**config.mk**
```make
export PLATFORM = ihp-sg13g2
export DESIGN_NAME = line_follow_ctrl
export DESIGN_NICKNAME = d
export VERILOG_FILES = /design/src/rtl/line_pkg.sv /design/src/rtl/lfa_classifier.sv /design/src/rtl/line_follow_ctrl.sv
export SDC_FILE = /design/constraint.sdc
export NUM_CORES = 1
export LEC_CHECK = 0
export ABC_CLOCK_PERIOD_IN_PS = 1500
export BUFFER_PORTS_ARGS = -buffer_cell sg13g2_buf_4
export CAP_MARGIN = 20
export CORE_MARGIN = 35
export CORE_UTILIZATION = 35
export CTS_CLUSTER_SIZE = 7
export DETAILED_ROUTE_END_ITERATION = 10
export MAX_ROUTING_LAYER = Metal4
export PLACE_DENSITY_LB_ADDON = 0.2
export RECOVER_POWER = 100
export SLEW_MARGIN = 5
export SYNTH_ARGS = -nofsm -noshare
export SYNTH_HDL_FRONTEND = slang
export SYNTH_SLANG_ARGS = --single-unit
```
**constraint.sdc**
```tcl
create_clock -name clk_3125KHz -period 1.5 [get_ports clk_3125KHz]
set_input_delay 0.15 -clock clk_3125KHz [delete_from_list [all_inputs] [get_ports clk_3125KHz]]
set_output_delay 0.15 -clock clk_3125KHz [all_outputs]
set_load 0.02 [all_outputs]
```
**src/rtl/line_pkg.sv**
```systemverilog
// Shared types and constants for the line-following controller:
// FSM states, turn command codes, motor direction codes and duty saturation.
package line_pkg;

   typedef enum logic [2:0] {
      IDLE   = 3'd0,
      FOLLOW = 3'd1,
      NODE   = 3'd2,
      TURN   = 3'd3,
      LOST   = 3'd4
   } state_t;

   localparam logic [1:0] TC_STR   = 2'd0;
   localparam logic [1:0] TC_RIGHT = 2'd1;
   localparam logic [1:0] TC_UTURN = 2'd2;
   localparam logic [1:0] TC_LEFT  = 2'd3;

   // Direction pairs are {a, b}.
   localparam logic [1:0] FWD = 2'b10;
   localparam logic [1:0] REV = 2'b01;
   localparam logic [1:0] OFF = 2'b00;

   function automatic int sat_duty(input int val, input int max_val);
      if (val < 0) return 0;
      else if (val > max_val) return max_val;
      else return val;
   endfunction

endpackage

```
**src/rtl/lfa_classifier.sv**
```systemverilog
// Hysteresis black/white classification of every LFA channel (registered)
// and the signed position error derived from the registered classes.
module lfa_classifier
   import line_pkg::*;
#(
   parameter int NUM_SENS = 3,
   parameter int ADC_W    = 12,
   parameter int TH_HI    = 1000,
   parameter int TH_LO    = 250,
   parameter int ERR_W    = 8
) (
   input  logic                          clk,
   input  logic                          rst_n,
   input  logic [NUM_SENS*ADC_W-1:0]     sens,
   output logic [NUM_SENS-1:0]           cls,
   output logic signed [ERR_W-1:0]       err
);

   localparam int MID = (NUM_SENS - 1) / 2;

   logic [NUM_SENS-1:0] cls_d, cls_q;

   // Samples inside the grey band keep the previous class.
   always_comb begin
      cls_d = cls_q;
      for (int i = 0; i < NUM_SENS; i++) begin
         if (int'(sens[i*ADC_W +: ADC_W]) > TH_HI)
            cls_d[i] = 1'b1;
         else if (int'(sens[i*ADC_W +: ADC_W]) < TH_LO)
            cls_d[i] = 1'b0;
      end
   end

   always_comb begin
      err = '0;
      for (int i = 0; i < NUM_SENS; i++) begin
         if (cls_q[i])
            err = err + ERR_W'(i - MID);
      end
   end

   always_ff @(posedge clk) begin
      if (!rst_n)
         cls_q <= '0;
      else
         cls_q <= cls_d;
   end

   assign cls = cls_q;

endmodule

```
**src/rtl/line_follow_ctrl.sv**
```systemverilog
// Line-following controller: proportional steering, debounced node detection,
// handshaked turn execution, lost-line recovery and a wrapping node counter.
module line_follow_ctrl
   import line_pkg::*;
#(
   parameter int NUM_SENS  = 3,
   parameter int ADC_W     = 12,
   parameter int TH_HI     = 1000,
   parameter int TH_LO     = 250,
   parameter int DUTY_W    = 5,
   parameter int BASE_DUTY = 16,
   parameter int STEER_K   = 4,
   parameter int TURN_DUTY = 20,
   parameter int NODE_DEB  = 4,
   parameter int TURN_MIN  = 1024,
   parameter int LOST_TO   = 65535
) (
   input  logic                      clk_3125KHz,
   input  logic                      rst_n,
   input  logic                      start,
   input  logic                      stop,
   input  logic [NUM_SENS*ADC_W-1:0] sens,
   input  logic [1:0]                turn_cmd,
   input  logic                      turn_valid,
   output logic                      turn_ready,
   output logic                      m1_a,
   output logic                      m1_b,
   output logic                      m2_a,
   output logic                      m2_b,
   output logic [DUTY_W-1:0]         dc1,
   output logic [DUTY_W-1:0]         dc2,
   output logic                      node_flag,
   output logic                      node_pulse,
   output logic [7:0]                node_count,
   output logic                      lost,
   output logic [2:0]                state
);

   localparam int MID      = (NUM_SENS - 1) / 2;
   localparam int ERR_W    = 8;
   localparam int DUTY_MAX = (1 << DUTY_W) - 1;
   localparam int DEB_W    = $clog2(NODE_DEB + 1);
   localparam int LOST_W   = $clog2(LOST_TO + 1);
   localparam int TURN_W   = $clog2(TURN_MIN + 1);

   localparam logic [DEB_W-1:0]    DEB_LIM     = DEB_W'(NODE_DEB);
   localparam logic [LOST_W-1:0]   LOST_LIM    = LOST_W'(LOST_TO);
   localparam logic [TURN_W-1:0]   TURN_LIM    = TURN_W'(TURN_MIN);
   localparam logic [NUM_SENS-1:0] CENTRE_ONLY = NUM_SENS'(1) << MID;

   logic [NUM_SENS-1:0]     cls;
   logic signed [ERR_W-1:0] err;

   lfa_classifier #(
      .NUM_SENS (NUM_SENS),
      .ADC_W    (ADC_W),
      .TH_HI    (TH_HI),
      .TH_LO    (TH_LO),
      .ERR_W    (ERR_W)
   ) u_cls (
      .clk   (clk_3125KHz),
      .rst_n (rst_n),
      .sens  (sens),
      .cls   (cls),
      .err   (err)
   );

   logic all_black, all_white, centre_only, co_rise, turn_exit;

   state_t              state_d, state_q;
   logic [1:0]          cmd_d, cmd_q;
   logic [DEB_W-1:0]    deb_d, deb_q;
   logic [LOST_W-1:0]   lost_cnt_d, lost_cnt_q;
   logic [TURN_W-1:0]   tcnt_d, tcnt_q;
   logic [1:0]          xings_d, xings_q;
   logic [7:0]          node_cnt_d, node_cnt_q;
   logic                prev_co_d, prev_co_q;
   logic                node_pulse_d, node_pulse_q;
   logic                node_flag_d, node_flag_q;
   logic                lost_d, lost_q;
   logic [1:0]          m1_d, m1_q, m2_d, m2_q;
   logic [DUTY_W-1:0]   dc1_d, dc1_q, dc2_d, dc2_q;

   assign all_black   = &cls;
   assign all_white   = ~|cls;
   assign centre_only = (cls == CENTRE_ONLY);
   assign co_rise     = centre_only & ~prev_co_q;

   // Turn handshake: a command transfers in the cycle where turn_valid and
   // turn_ready are both high; turn_ready only rises in NODE and never while
   // stop is asserted, so the source may hold turn_valid as long as it likes.
   always_comb begin
      state_d      = state_q;
      cmd_d        = cmd_q;
      deb_d        = deb_q;
      lost_cnt_d   = lost_cnt_q;
      tcnt_d       = tcnt_q;
      xings_d      = xings_q;
      node_cnt_d   = node_cnt_q;
      prev_co_d    = centre_only;
      node_pulse_d = 1'b0;
      turn_ready   = 1'b0;
      turn_exit    = 1'b0;

      case (state_q)
         IDLE: begin
            if (start) state_d = FOLLOW;
         end
         FOLLOW: begin
            deb_d      = all_black ? ((deb_q == DEB_LIM) ? deb_q : deb_q + DEB_W'(1)) : '0;
            lost_cnt_d = all_white ? ((lost_cnt_q == LOST_LIM) ? lost_cnt_q
                                                                : lost_cnt_q + LOST_W'(1)) : '0;
            if (all_black && deb_d == DEB_LIM) begin
               state_d      = NODE;
               node_pulse_d = 1'b1;
               node_cnt_d   = node_cnt_q + 8'd1;
            end else if (all_white && lost_cnt_d == LOST_LIM) begin
               state_d = LOST;
            end
         end
         NODE: begin
            if (turn_valid) begin
               turn_ready = 1'b1;
               cmd_d      = turn_cmd;
               state_d    = TURN;
            end
         end
         TURN: begin
            if (tcnt_q != TURN_LIM) begin
               tcnt_d = tcnt_q + TURN_W'(1);
            end else begin
               case (cmd_q)
                  TC_STR: turn_exit = ~all_black;
                  TC_UTURN: begin
                     if (co_rise && xings_q != 2'd2) xings_d = xings_q + 2'd1;
                     turn_exit = co_rise && (xings_q == 2'd1);
                  end
                  default: turn_exit = centre_only;
               endcase
            end
            if (turn_exit) state_d = FOLLOW;
         end
         LOST: begin
            if (!all_white) state_d = FOLLOW;
         end
         default: state_d = IDLE;
      endcase

      if (stop) begin
         state_d      = IDLE;
         turn_ready   = 1'b0;
         node_pulse_d = 1'b0;
         node_cnt_d   = node_cnt_q;
      end

      // Debounce/lost counters live only in FOLLOW, turn counters only in TURN.
      if (state_d != FOLLOW) begin
         deb_d      = '0;
         lost_cnt_d = '0;
      end
      if (state_d != TURN) begin
         tcnt_d  = '0;
         xings_d = '0;
      end
   end

   // Outputs are registered and reflect the state being entered.
   always_comb begin
      m1_d        = OFF;
      m2_d        = OFF;
      dc1_d       = '0;
      dc2_d       = '0;
      node_flag_d = 1'b0;
      lost_d      = 1'b0;
      case (state_d)
         FOLLOW: begin
            m1_d  = FWD;
            m2_d  = FWD;
            dc1_d = DUTY_W'(sat_duty(BASE_DUTY + STEER_K * int'(err), DUTY_MAX));
            dc2_d = DUTY_W'(sat_duty(BASE_DUTY - STEER_K * int'(err), DUTY_MAX));
         end
         NODE: node_flag_d = 1'b1;
         TURN: begin
            node_flag_d = 1'b1;
            case (cmd_d)
               TC_STR: begin
                  m1_d  = FWD;
                  m2_d  = FWD;
                  dc1_d = DUTY_W'(BASE_DUTY);
                  dc2_d = DUTY_W'(BASE_DUTY);
               end
               TC_RIGHT: begin
                  m1_d  = FWD;
                  m2_d  = REV;
                  dc1_d = DUTY_W'(TURN_DUTY);
                  dc2_d = DUTY_W'(TURN_DUTY);
               end
               default: begin
                  m1_d  = REV;
                  m2_d  = FWD;
                  dc1_d = DUTY_W'(TURN_DUTY);
                  dc2_d = DUTY_W'(TURN_DUTY);
               end
            endcase
         end
         LOST: lost_d = 1'b1;
         default: ;
      endcase
   end

   always_ff @(posedge clk_3125KHz) begin
      if (!rst_n) begin
         state_q      <= IDLE;
         cmd_q        <= '0;
         deb_q        <= '0;
         lost_cnt_q   <= '0;
         tcnt_q       <= '0;
         xings_q      <= '0;
         node_cnt_q   <= '0;
         prev_co_q    <= 1'b0;
         node_pulse_q <= 1'b0;
         node_flag_q  <= 1'b0;
         lost_q       <= 1'b0;
         m1_q         <= OFF;
         m2_q         <= OFF;
         dc1_q        <= '0;
         dc2_q        <= '0;
      end else begin
         state_q      <= state_d;
         cmd_q        <= cmd_d;
         deb_q        <= deb_d;
         lost_cnt_q   <= lost_cnt_d;
         tcnt_q       <= tcnt_d;
         xings_q      <= xings_d;
         node_cnt_q   <= node_cnt_d;
         prev_co_q    <= prev_co_d;
         node_pulse_q <= node_pulse_d;
         node_flag_q  <= node_flag_d;
         lost_q       <= lost_d;
         m1_q         <= m1_d;
         m2_q         <= m2_d;
         dc1_q        <= dc1_d;
         dc2_q        <= dc2_d;
      end
   end

   assign {m1_a, m1_b} = m1_q;
   assign {m2_a, m2_b} = m2_q;
   assign dc1          = dc1_q;
   assign dc2          = dc2_q;
   assign node_flag    = node_flag_q;
   assign node_pulse   = node_pulse_q;
   assign node_count   = node_cnt_q;
   assign lost         = lost_q;
   assign state        = state_q;

endmodule
```
-- Yosys cells after proc, flatten, opt, wreduce, memory -nomap -nowiden
Index checks and enable logic that the tools add are counted.
- add/subtract/negate cells: 8
- magnitude comparators: 10
- equality and inequality tests: 20
- muxes and demuxes: 42
- bitwise operators: 7
- reductions and logical operators: 21
- operators by type and width (operator ; number):
    $gt A12 B10 Y1 const B ; 3
    $lt A12 B8 Y1 const B ; 3
    $eq A16 B16 Y1 const B ; 2
    $mux W16 ; 2
    $mux W3 ; 10
    $gt A11 B6 Y1 const B ; 2
    $lt A11 B1 Y1 const B ; 2
    $mux W5 ; 4
    $pmux W5 S2 ; 2
    $add A16 B1 Y16 const B ; 1
    $mux W8 ; 2
    $eq A3 B2 Y1 const B ; 5
    $pmux W3 S5 ; 1
    $mux W1 ; 14
    $eq A3 B3 Y1 const B ; 4
    $add A11 B1 Y11 const B ; 1
    $add A6 B10 Y11 const A ; 1
    $ne A11 B11 Y1 const B ; 1
    $sub A6 B10 Y11 const A ; 1
    $add A8 B1 Y8 const B ; 1
    $add A8 B2 Y8 const B ; 1
    $mux W2 ; 4
    $pmux W2 S2 ; 2
    $reduce_or A2 Y1 ; 4
    20 further kinds ; 35
- flip-flop bits (word level): 66
- logic and storage cells: 126

-- Depth between registers and ports, before layout
Gate-level depths: netlist (run 1).
- depth after elaboration: 12
- mapped depth: 8
- mapped depth without buffers: 6

-- Cells and area by module
From an unflattened synthesis (run 1), not the netlist that was laid out.
- cells, all modules: 403
- area total of the unflattened synthesis: 6424.7 µm²
- by module, submodules not included (module ; instances ; cells an instance ; area an instance (µm²) ; seq. area each (µm²)):
    line_follow_ctrl ; 1 ; 358 ; 5865.8 ; 2890.3
    lfa_classifier ; 1 ; 45 ; 558.8 ; 147.0

-- Least setup slack after synthesis (run 1)
Ideal clock, no wire load.
- path type: reg2reg
- start: register state_q[0], in the netlist state[0]
- end: register tcnt_q[9]
- library setup time: 0.121 ns
- arrival: 1.269 ns
- required time: 1.379 ns
- path slack: 0.110 ns
- cell stages (with the launch flop): 9
- path buffers: 2
- path through: dfrbpq_1 -> nand2b_1 -> nor3_1 -> and2_1 -> buf_4 -> nor3_2 -> or3_2 -> buf_8 -> nor2_1
- cells in the longest elaborated chain, start to end: 6
- RTL lines (element ; line ; RTL):
    from (decl) ; line_follow_ctrl.sv:70 ; state_t state_d, state_q;
    from (signal assigned) ; line_follow_ctrl.sv:229 ; state_q <= state_d;
    $mux W3 ; line_follow_ctrl.sv:117 ; end else if (all_white && lost_cnt_d == LOST_LIM) begin
    $mux W3 ; line_follow_ctrl.sv:113 ; if (all_black && deb_d == DEB_LIM) begin
    $pmux W3 S5 ; line_follow_ctrl.sv:105 ; case (state_q)
    $mux W3 ; line_follow_ctrl.sv:149 ; if (stop) begin
    $ne A3 B2 Y1 ; line_follow_ctrl.sv:161 ; if (state_d != TURN) begin
    $reduce_or A2 Y1 (no line) ; -- ;
    to (signal assigned) ; line_follow_ctrl.sv:233 ; tcnt_q <= tcnt_d;
    to (decl) ; line_follow_ctrl.sv:74 ; logic [TURN_W-1:0] tcnt_d, tcnt_q;
Parallel ways exist; a longest one is shown, timed or not.
A chain may end at the register's enable or synchronous reset.

-- Worst setup path after layout (run 1)
- start: register u_cls.cls_q[0], in the netlist u_cls.cls[0]
- end: register node_cnt_q[7], in the netlist node_count[7]
- cells in the longest elaborated chain, start to end: 5
- RTL lines (element ; line ; RTL):
    from (decl) ; lfa_classifier.sv:21 ; logic [NUM_SENS-1:0] cls_d, cls_q;
    from (signal assigned) ; lfa_classifier.sv:46 ; cls_q <= cls_d;
    $reduce_and A3 Y1 (*) ; line_follow_ctrl.sv:84 ; assign all_black = &cls;
    $mux W3 ; line_follow_ctrl.sv:110 ; deb_d = all_black ? ((deb_q == DEB_LIM) ? deb_q : deb_q + DEB_W'(1)) : '0;
    $eq A3 B3 Y1 ; line_follow_ctrl.sv:113 ;
    $logic_and A1 B1 Y1 (*) ; line_follow_ctrl.sv:113 ;
    $reduce_and A3 Y1 (no line) (*) ; -- ;
    to (signal assigned) ; line_follow_ctrl.sv:235 ; node_cnt_q <= node_cnt_d;
    to (decl) ; line_follow_ctrl.sv:76 ; logic [7:0] node_cnt_d, node_cnt_q;
Mark *: on every way between the ends. The rest lies on a longest branch, timed or not.

==> impl_results.md, run 1 <==
- Detailed-route via count: approximately 2.9k
- Clock-pin transition on the worst setup and hold timing paths: 0.03 ns
- Worst-path cell chain: nand3_1 > nor3_1 > buf_1 > and4_2 > nand4_1 > xor2_1 > nor2_1
- Capture point of the worst reg-to-reg path: node_count[7]
- Initial antenna violation count: 0
- Worst-skew pair later-pin latency: roughly 0.33 ns
- Worst setup endpoint: node_count[7]
- Levels on crit path: 7
- Vias in the first global route: around 3.1k
- Metal3 routed WL: 6.03 mm
- Number of remaining DRC errors: 0
- Die height: about 200 um
- Xor-xnor portion of the synthesized cell area: 4.91%
- Post-place setup slack: approximately 0.036 ns
- Failing checks: max-fanout violations
- Area contributors post-synth: dfrbpq_1, nor2_1, and2_1
- Antenna Violating Nets Remaining: 0
- Max cap viols: 0
- Share of layout cells above drive strength 1: 14.3%
- Distinct cells, synth: 35
- Mux contribution to synthesized area: ~1.2%
- Die ar.: about 40,000 um^2
- VDD IR max: between 3000 and 4000 uV
- Syn-to-layout area delta: 34.2%
- CTS tree: done
- Cells after DPL: between 500 and 600
- Simple logic cell fraction of the synthesized area: roughly 32%
- Post-Syn Area: about 5900 um^2
- Setup WS post-layout: about 0.057 ns
- Largest family of logic cells by synthesized area: simple AND/OR/NAND/NOR gates
- Slew HR: 90.4%
- Max Clock Skew: 0.00214 ns
- Metal4 WL post-DR: between 100 and 150 um
- Worst Setup SP: u_cls.cls[0]
- Compound-cell area share of the yosys netlist: around 8%
- Gp weighted congestion: about 0.68
- Critical path startpoint category: register
- Core area: ~16,000 um^2
- Max-slew violation count: 0
- Tcrit/Tclk final: a little over nine tenths
- Finished Layout Cells: between 500 and 600
- Most frequent cells in the layout: buf_1, dfrbpq_1, tiehi
- PortBufs: 67
- Outcome: complete, but fails checks
- Metal2 WL: 6.90 mm
- Initial core utilization: between 30 and 40%
- Post-synth top area share: about half
- WL final: 13.1 mm
- Post-synthesis cell count: roughly 370
- Nets@finish: approximately 600
- Area leader, netlist: dfrbpq_1
- Worst hold path class: in2reg
- Post-synthesis sequential area ratio: approximately 50%
- Avg WL per Cell: ~23 um
- GRT Overall Usage: 6.29%
- Clock Path Buffers: 2
- Pwr Density: 455 nW/um^2
- Leak Pwr: between 0.5 and 0.6 uW
- Die Wd: between 150 and 200 um
- FF-to-FF Start: u_cls.cls[0]
- CP max stage delay: roughly 0.25 ns
- Std-Cell Rows: 33
- Hold Fails Final Rpt: 0
- First drt pass iteration count: 4
- WS Path Type: reg2reg
- Largest net degree at the start of global routing: 17
- CTS Buf Count: 17
- Clock Sinks: 59
- Critical Path End Type: register
- R2R Setup Slk: about 0.057 ns
- Global-route wire length before repair: 20.4 mm
- R2R cell count: 7
- Tap Count: 0
- CP Max Fanout: 6
- Critical path's slowest cell: dfrbpq_1
- CTS root buf: buf_4
- Most common cell after layout, fill and taps aside: buf_1
- Worst Path Arrival: 1.64 ns
- CTS H-Tree Depth: 4
- Num ports: 72
- DP Wirelength: approximately 11 mm
- Seq cells post-synth: slightly below 60
- Number of diodes: 0
- Buffers plus inverters on the worst setup path: 1
- Tmin final: 1.44 ns
- Delay-heaviest family, CP: simple AND/OR/NAND/NOR gates
- Max-fanout violation count: 1
- DR iter-0 viols: between 150 and 200
- Vias per inst: roughly 5.2
- Fmax: between 600 and 700 MHz
- Synthesized area per cell: 16.0 um^2
- Grt total ovfl: 0
- Yosys Warn Count: 1
- Final Setup Violations: 0
- WP data required: 1.70 ns
- Worst slew pin tran: 0.241 ns
-- worst register-to-register path: stages (launching register included) --
cell	delay (ns)
dfrbpq_1	0.25
nand3_1	0.16
nor3_1	0.15
buf_1	0.14
and4_2	0.24
nand4_1	0.16
xor2_1	0.14
nor2_1	0.08
-- flip-flops by register name (all words and copies together) (netlist names), 3 cells and up --
| register | flops |
|---|---|
| dc1 | 3 |
| tcnt_q | 11 |
| node_count | 8 |
| lost_cnt_q | 16 |
| deb_q | 3 |
| u_cls.cls | 3 |
-- logic make-up after synthesis --
logic type,count (synthesis)
flip-flops,59
buffers and inverters,33
XOR/XNOR,20
AND/OR/NAND/NOR,204
other,2
AO/OA/AOI/OAI,47
multiplexers,4
-- worst min path at each step --
stage	to	from	cells past startpoint	slack, ns
after floorplan	cmd_q[0]	rst_n	1	0.24
after global placement	lost_cnt_q[15]	lost_cnt_q[15]	2	0.28
after CTS	u_cls.cls[0]	sens[6]	3	0.002
after detailed placement	lost_cnt_q[15]	lost_cnt_q[15]	2	0.29
final	u_cls.cls[0]	sens[6]	3	0.01
after global routing	u_cls.cls[1]	sens[19]	3	0.001
-- cell type report --
cell class	instances	area (um^2)
tie	63	457
multi-input combinational	275	2770
sequential	59	2890
timing repair buffer	124	1310
clock buffer	17	392
inverter	15	83.5
clock inverter	5	27.2
fill	970	8240
-- routing by layer --
layer	part of all wire, %	vias to the layer above	GRT usage, %
Metal4	1.1	0	0
Metal5	0	-	-
Metal2	53	1245	10.8
Metal3	46	31	7.73
Metal1	-	1636	-
-- Yosys cell counts (all sizes together) --
cell type   n
a21o        5
tielo       1
or3         3
nand2      23
dfrbpq     59
and2       25
and4        3
buf        18
nand3b      5
xor2       14
nor2b      11
or4         1
and3        8
xnor2       6
a22oi       8
inv        15
nand3      17
a221oi      2
nor2       43
mux2        4
nand2b      9
a21oi      18
nor3       25
nor4        9
or2         7
o21ai      14
tiehi       1
nand4      15
-- report_power, final --
part           total (uW)  internal, uW  switching (uW)
Clock                1260           811             450
Sequential           2150          2140            8.72
Combinational         194          98.1            95.7
-- stage by stage --
step           hold WS [ns]  instance area (um^2)  utilization (%)  total power (uW)  TNS, ns
6_report             0.0133                  7930             49.0              3610        0
5_1_grt             0.00128                  7930             49.0              3740  -0.0328
4_1_cts             0.00153                  8000             49.5              3650        0
2_1_floorplan         0.237                  6350                -              2260        0
3_3_place_gp          0.283                  7510             46.5              2360        0
3_5_place_dp          0.293                  7510             46.5              2360        0
-- timing repair --
item	CTS	global route
resized for setup	0	5
endpoints found under the hold margin	5	0
hold buffers	4	0
setup endpoints to repair	0	44
setup buffers	0	10
(Power assumes the default switching activity.)
==> run 2, diff against run 1 <==
--- a/config.mk
+++ b/config.mk
@@ -5,13 +5,14 @@
 export SDC_FILE = /design/constraint.sdc
 export NUM_CORES = 1
 export LEC_CHECK = 0
-export ABC_CLOCK_PERIOD_IN_PS = 1500
+export ABC_CLOCK_PERIOD_IN_PS = 1770
 export BUFFER_PORTS_ARGS = -buffer_cell sg13g2_buf_4
 export CAP_MARGIN = 20
 export CORE_MARGIN = 35
 export CORE_UTILIZATION = 35
 export CTS_CLUSTER_SIZE = 7
 export DETAILED_ROUTE_END_ITERATION = 10
+export HOLD_SLACK_MARGIN = 0.03
 export MAX_ROUTING_LAYER = Metal4
 export PLACE_DENSITY_LB_ADDON = 0.2
 export RECOVER_POWER = 100
==> constraint.sdc (replaced) <==
create_clock -name clk_3125KHz -period 1.77 [get_ports clk_3125KHz]
set_input_delay 0.177 -clock clk_3125KHz [delete_from_list [all_inputs] [get_ports clk_3125KHz]]
set_output_delay 0.177 -clock clk_3125KHz [all_outputs]
set_load 0.02 [all_outputs]
==> run 2 against run 1 <==
Combinational power shrank 22%. Sequential cell count unchanged. Sequential share of layout area up 1.5 points. Cell area fell by 4.1%. Largest cell class unchanged. Die area unchanged. The flow still finishes with violations (max-fanout violations). Final cell count is 5.9% lower. Clock power is 14% lower. Non-clock buffer count is 33 lower. Critical endpoint is now tcnt_q[9]. Utilization fell by 2.0 points.
==> impl_results.md, run 2 (same netlist as run 1, synthesis figures left out) <==
- Clock power share: 35.3%
- Net Switching: ~480 uW
- DP Wirelength: around 11 mm
- Max cap viols: 0
- Initial core utilization: between 30% and 40%
- Hold Fails Final Rpt: 0
- Number of remaining DRC errors: 0
- Hold path endpoint: u_cls.cls[0]
- Syn-to-layout area delta: 28.7%
- Worst hold path class: in2reg
- Std-Cell Rows: 33
- Clock-pin transition on the worst setup and hold timing paths: ~0.030 ns
- Core area: roughly 16,000 um^2
- First drt pass iteration count: 5
- Capture point of the worst reg-to-reg path: tcnt_q[9]
- Avg WL per Cell: ~24 um
- CTS H-Tree Depth: 4
- Vias per inst: 5.33
- CTS Buf Count: 17
- Max-slew violation count: 0
- CTS root buf: buf_4
- Top reg by flops: lost_cnt_q
- Tap Count: 0
- Tcrit/Tclk final: roughly nine tenths
- Clock Sinks: just under 60
- Nets@finish: between 500 and 600
- Worst-skew pair later-pin latency: roughly 0.34 ns
- TNS Setup: 0 ns
- PortBufs: 67
- Antenna Violating Nets Remaining: 0
- Largest net degree at the start of global routing: 17
- Cells after DPL: approximately 490
- Num ports: 72
- Initial antenna violation count: 0
- Worst slew pin tran: a little over 0.3 ns
- Die height: about 200 um
- Critical path startpoint category: register
- Area occupied by multi-input gates: ~2700 um^2
- Seq. cell area: 2890 um^2
- WP data required: roughly 2.0 ns
- Die ar.: 40,000 um^2
- Share of layout cells above drive strength 1: 12.4%
- Max-fanout violation count: 1
- Tmin final: around 1.6 ns
- RSZ-0062 raised after global routing: no
- Hold Crit Start: sens[10]
- WS Path Type: reg2reg
- Combinational Power Share: 5.0%
- Gp weighted congestion: 0.681
- Pwr Density: 402 nW/um^2
- Global-route wire length before repair: just under 20 mm
- Number of diodes: 0
- Setup WS post-layout: around 0.2 ns
- WL final: roughly 13 mm
- R2R cell count: 7
- Switching Fraction: between 15 and 20%
- Slew HR: around 88%
- Pint: around 2600 uW
- Critical Path End Type: register
- Post-place setup slack: around 0.15 ns
- Grt total ovfl: 0
- Hold Path Depth: 3
- Leak Pwr: 0.567 uW
- R2R Setup Slk: 0.20 ns
- CP Max Fanout: 7
- Clock Path Buffers: 2
- CTS tree: done
- Register share of total power: approximately three fifths
- Detailed-route via count: 2,798
- Vias in the first global route: between 2k and 3k
- Die Wd: ~200 um
- Fmax: 637 MHz
- Outcome: complete, but fails checks
- Max Clock Skew: around 0.0044 ns
- Max reg flops: 16
- Worst Path Arrival: roughly 1.8 ns
- Most frequent cells in the layout: dfrbpq_1, tiehi, nor2_1, buf_4, buf_1
- VDD IR max: around 5000 uV
- Fill count: slightly below 1k
- DR iter-0 viols: 79
- Final Setup Violations: 0
- GRT Overall Usage: 6.15%
- FF-to-FF Start: lost_cnt_q[2]
- Failing checks: max-fanout violations
- Finished Layout Cells: 525
-- run 2: cell count changes in the layout (fill, tap and decap cells not counted), sizes merged --
cell	before	now
dlygate4sd3	4	7
buf	137	101
-- run 2: worst max-delay path by stage --
stage                              from              to  slack (ns)
after floorplan                state[0]       tcnt_q[9]        0.38
after global placement         state[0]   lost_cnt_q[7]        0.20
final                     lost_cnt_q[2]       tcnt_q[9]        0.20
after CTS                      state[0]  lost_cnt_q[13]        0.12
after global routing      lost_cnt_q[8]      xings_q[1]        0.01
after detailed placement       state[0]  lost_cnt_q[13]        0.15
-- run 2: per-stage QoR --
step / util, % / total power (uW) / cell area [um^2] / hold WS [ns]
after CTS: 48.2 / 3100 / 7790 / 0.0479
after floorplan: - / 1910 / 6350 / 0.264
after global routing: 47.0 / 3170 / 7610 / 0.0550
final: 47.0 / 3060 / 7610 / 0.0588
after global placement: 44.9 / 1990 / 7250 / 0.287
after detailed placement: 44.9 / 1990 / 7250 / 0.285
-- run 2: area by class of cell --
class / count / share of cell area [%]
sequential: 59 / 38.0
multi-input combinational: 275 / 35.9
timing repair buffer: 91 / 13.5
tie: 63 / 6.01
clock buffer: 17 / 5.15
inverter: 15 / 1.07
clock inverter: 5 / 0.358
-- run 2: power by group through the flow --
stage | Combinational, uW | Clock [uW] | Sequential [uW]
finish | 152 | 1080 | 1830
global route | 170 | 1170 | 1820
CTS | 155 | 1120 | 1830
detailed placement | 147 | 0 | 1840
global placement | 147 | 0 | 1840
floorplan | 70.5 | 0 | 1840
-- run 2: worst max-delay path: stages, from the launching register on --
cell      delay [ns]
dfrbpq_1        0.21
nand3_1         0.19
nor3_2          0.21
a22oi_1         0.16
nor4_2          0.23
or3_1           0.24
buf_2           0.15
nor2_1          0.05
-- run 2: layer usage --
layer	global-route usage, %	routed length [um]
Metal5	-	0
Metal3	7.42	5920
Metal2	10.7	6620
Metal4	0	248
-- run 2: repair_timing --
item	4_1_cts	5_1_grt
resized for setup	0	0
endpoints found under the hold margin	7	0
setup buffers	0	3
setup endpoints to repair	0	7
hold buffers	7	0
==> run 3, diff against run 2 <==
--- a/config.mk
+++ b/config.mk
@@ -5,7 +5,7 @@
 export SDC_FILE = /design/constraint.sdc
 export NUM_CORES = 1
 export LEC_CHECK = 0
-export ABC_CLOCK_PERIOD_IN_PS = 1770
+export ABC_CLOCK_PERIOD_IN_PS = 1300
 export BUFFER_PORTS_ARGS = -buffer_cell sg13g2_buf_4
 export CAP_MARGIN = 20
 export CORE_MARGIN = 35
==> constraint.sdc (replaced) <==
create_clock -name clk_3125KHz -period 1.3 [get_ports clk_3125KHz]
set_input_delay 0.13 -clock clk_3125KHz [delete_from_list [all_inputs] [get_ports clk_3125KHz]]
set_output_delay 0.13 -clock clk_3125KHz [all_outputs]
set_load 0.02 [all_outputs]
==> run 3 against run 2 <==
The run ends with max-fanout violations, negative setup slack unresolved. Die area is the same. Non-clock buffer count grew 115. Worst hold slack lost 0.0075 ns. Sequential cell count unchanged. Utilization is 8.2 points higher. Final cell count is 23% higher. First-iteration DRC count rose by 100%. Via count increased by 17%. Sequential power increased by 36%. Worst setup slack got worse by 0.28 ns. Sequential share of layout area shrank 5.5 points. Critical path depth is 2 lower.
==> impl_results.md, run 3 (same netlist as run 1, synthesis figures left out) <==
- Outcome: complete, but fails checks
- Failing checks: max-fanout violations, negative setup slack
- Final Cell Area: 8930 um^2
- Num ports: 72
- Clock Sinks: 59
- Share of layout cells above drive strength 1: between 20% and 30%
- Nets@finish: 680
- Vias in the first global route: around 3.4k
- Tap Count: 0
- Gp weighted congestion: 0.685
- PortBufs: 67
- Hold slack final: just over 0.05 ns
- Worst-skew pair later-pin latency: ~0.33 ns
- Die ar.: roughly 40,000 um^2
- Pwr Density: 483 nW/um^2
- First drt pass iteration count: 4
- Max reg flops: 16
- Detailed-route via count: ~3.3k
- CTS Buf Count: 17
- GRT Overall Usage: under 10%
- CP Max Fanout: 4
- WP data required: ~1.2 ns
- Fmax: a little over 700 MHz
- Post-place setup slack: -0.112 ns
- Tmin final: about 1.4 ns
- Antenna Violating Nets Remaining: 0
- DP Wirelength: about 11 mm
- Clock Path Buffers: 2
- Final Setup Violations: between 40 and 50
- Most frequent cells in the layout: buf_1, tiehi, dfrbpq_1
- Worst slew pin tran: between 0.2 and 0.3 ns
- Global-route wire length before repair: about 22 mm
- Max layer used: Metal4
- Core area: ~16,000 um^2
- Leak Pwr: around 0.5 uW
- Cell Area, Placed: just under 8000 um^2
- Hold Fails Final Rpt: 0
- Max-fanout violation count: 1
- CTS tree: done
- Number of remaining DRC errors: 0
- VDD IR max: between 10,000 and 15,000 uV
- Post-layout util: 55.2%
- Die height: ~200 um
- Setup WS post-layout: -0.0759 ns
- Std-Cell Rows: 33
- RSZ-0062 raised after global routing: yes
- Initial antenna violation count: 0
- Clock-pin transition on the worst setup and hold timing paths: roughly 0.030 ns
- Slew HR: 89.8%
- Most common cell after layout, fill and taps aside: buf_1
- Syn-to-layout area delta: 51.1%
- CTS root buf: buf_4
- Avg WL per Cell: ~23 um
- WS Path Type: reg2out
- Worst hold path class: in2reg
- CTS H-Tree Depth: 4
- Tcrit/Tclk final: 106%
- Top reg by flops: lost_cnt_q
- Metal3 routed WL: between 6 and 7 mm
- Initial core utilization: 36.6%
- Grt total ovfl: 0
- Max cap viols: 0
- Vias per inst: between 5 and 6
- WL final: 14.6 mm
- Max Clock Skew: 0.00356 ns
- Die Wd: approximately 200 um
- Max-slew violation count: 0
- Fill count: around 920
- Critical Path End Type: output pin
- Number of diodes: 0
- TNS Setup: -2.11 ns
- Metal4 WL post-DR: 369 um
- Largest net degree at the start of global routing: 17
- Critical path startpoint category: register
- Metal2 WL: roughly 7.6 mm
- DR iter-0 viols: about 160
- Worst Path Arrival: between 1 and 1.5 ns
run 3: stage by stage:
stage | std cells | power, uW
after floorplan | 430 | 2610
after global placement | 567 | 2740
after detailed placement | 567 | 2740
after CTS | 631 | 4330
after global routing | 647 | 4460
final | 647 | 4310
run 3: layout make-up:
class / count / area, um^2 / share of cell area (%)
tie: 63 / 457 / 5.12
clock buffer: 24 / 443 / 4.96
clock inverter: 5 / 27.2 / 0.305
timing repair buffer: 206 / 2090 / 23.4
multi-input combinational: 275 / 2930 / 32.8
sequential: 59 / 2900 / 32.5
inverter: 15 / 81.6 / 0.914
run 3: what timing repair did:
| action | in CTS | in global routing |
|---|---|---|
| hold endpoints to repair | 7 | 2 |
| pin swaps | 30 | 20 |
| setup buffers | 27 | 15 |
| setup endpoints to repair | 47 | 53 |
| gates resized for setup | 35 | 15 |
| hold buffers | 10 | 4 |
run 3: final timing paths:
check                           cells past startpoint        endpoint           start  slack (ns)
worst min-delay path                                4   node_count[0]            stop        0.05
worst min register to register                      2  lost_cnt_q[15]  lost_cnt_q[15]        0.30
worst max register to register                     10       tcnt_q[5]    u_cls.cls[1]       -0.08
worst max-delay path                                5      turn_ready        state[1]       -0.08
run 3: routing by layer:
metal	track usage, %	vias up
Metal1	-	1809
Metal2	11.7	1396
Metal3	8.33	72
Metal4	0.0110	0
Metal5	-	-
run 3: critical path, cell delays in order (launching register included):
cell and delay, ns:
dfrbpq_1 0.21, nand2b_1 0.12, buf_1 0.11, nor3_1 0.21
nor2b_1 0.16, buf_4 0.11
run 3: power breakdown:
part / internal [uW] / switching, uW
clock: 997 / 548
combinational: 152 / 129
sequential: 2480 / 8.94
total: 3620 / 686
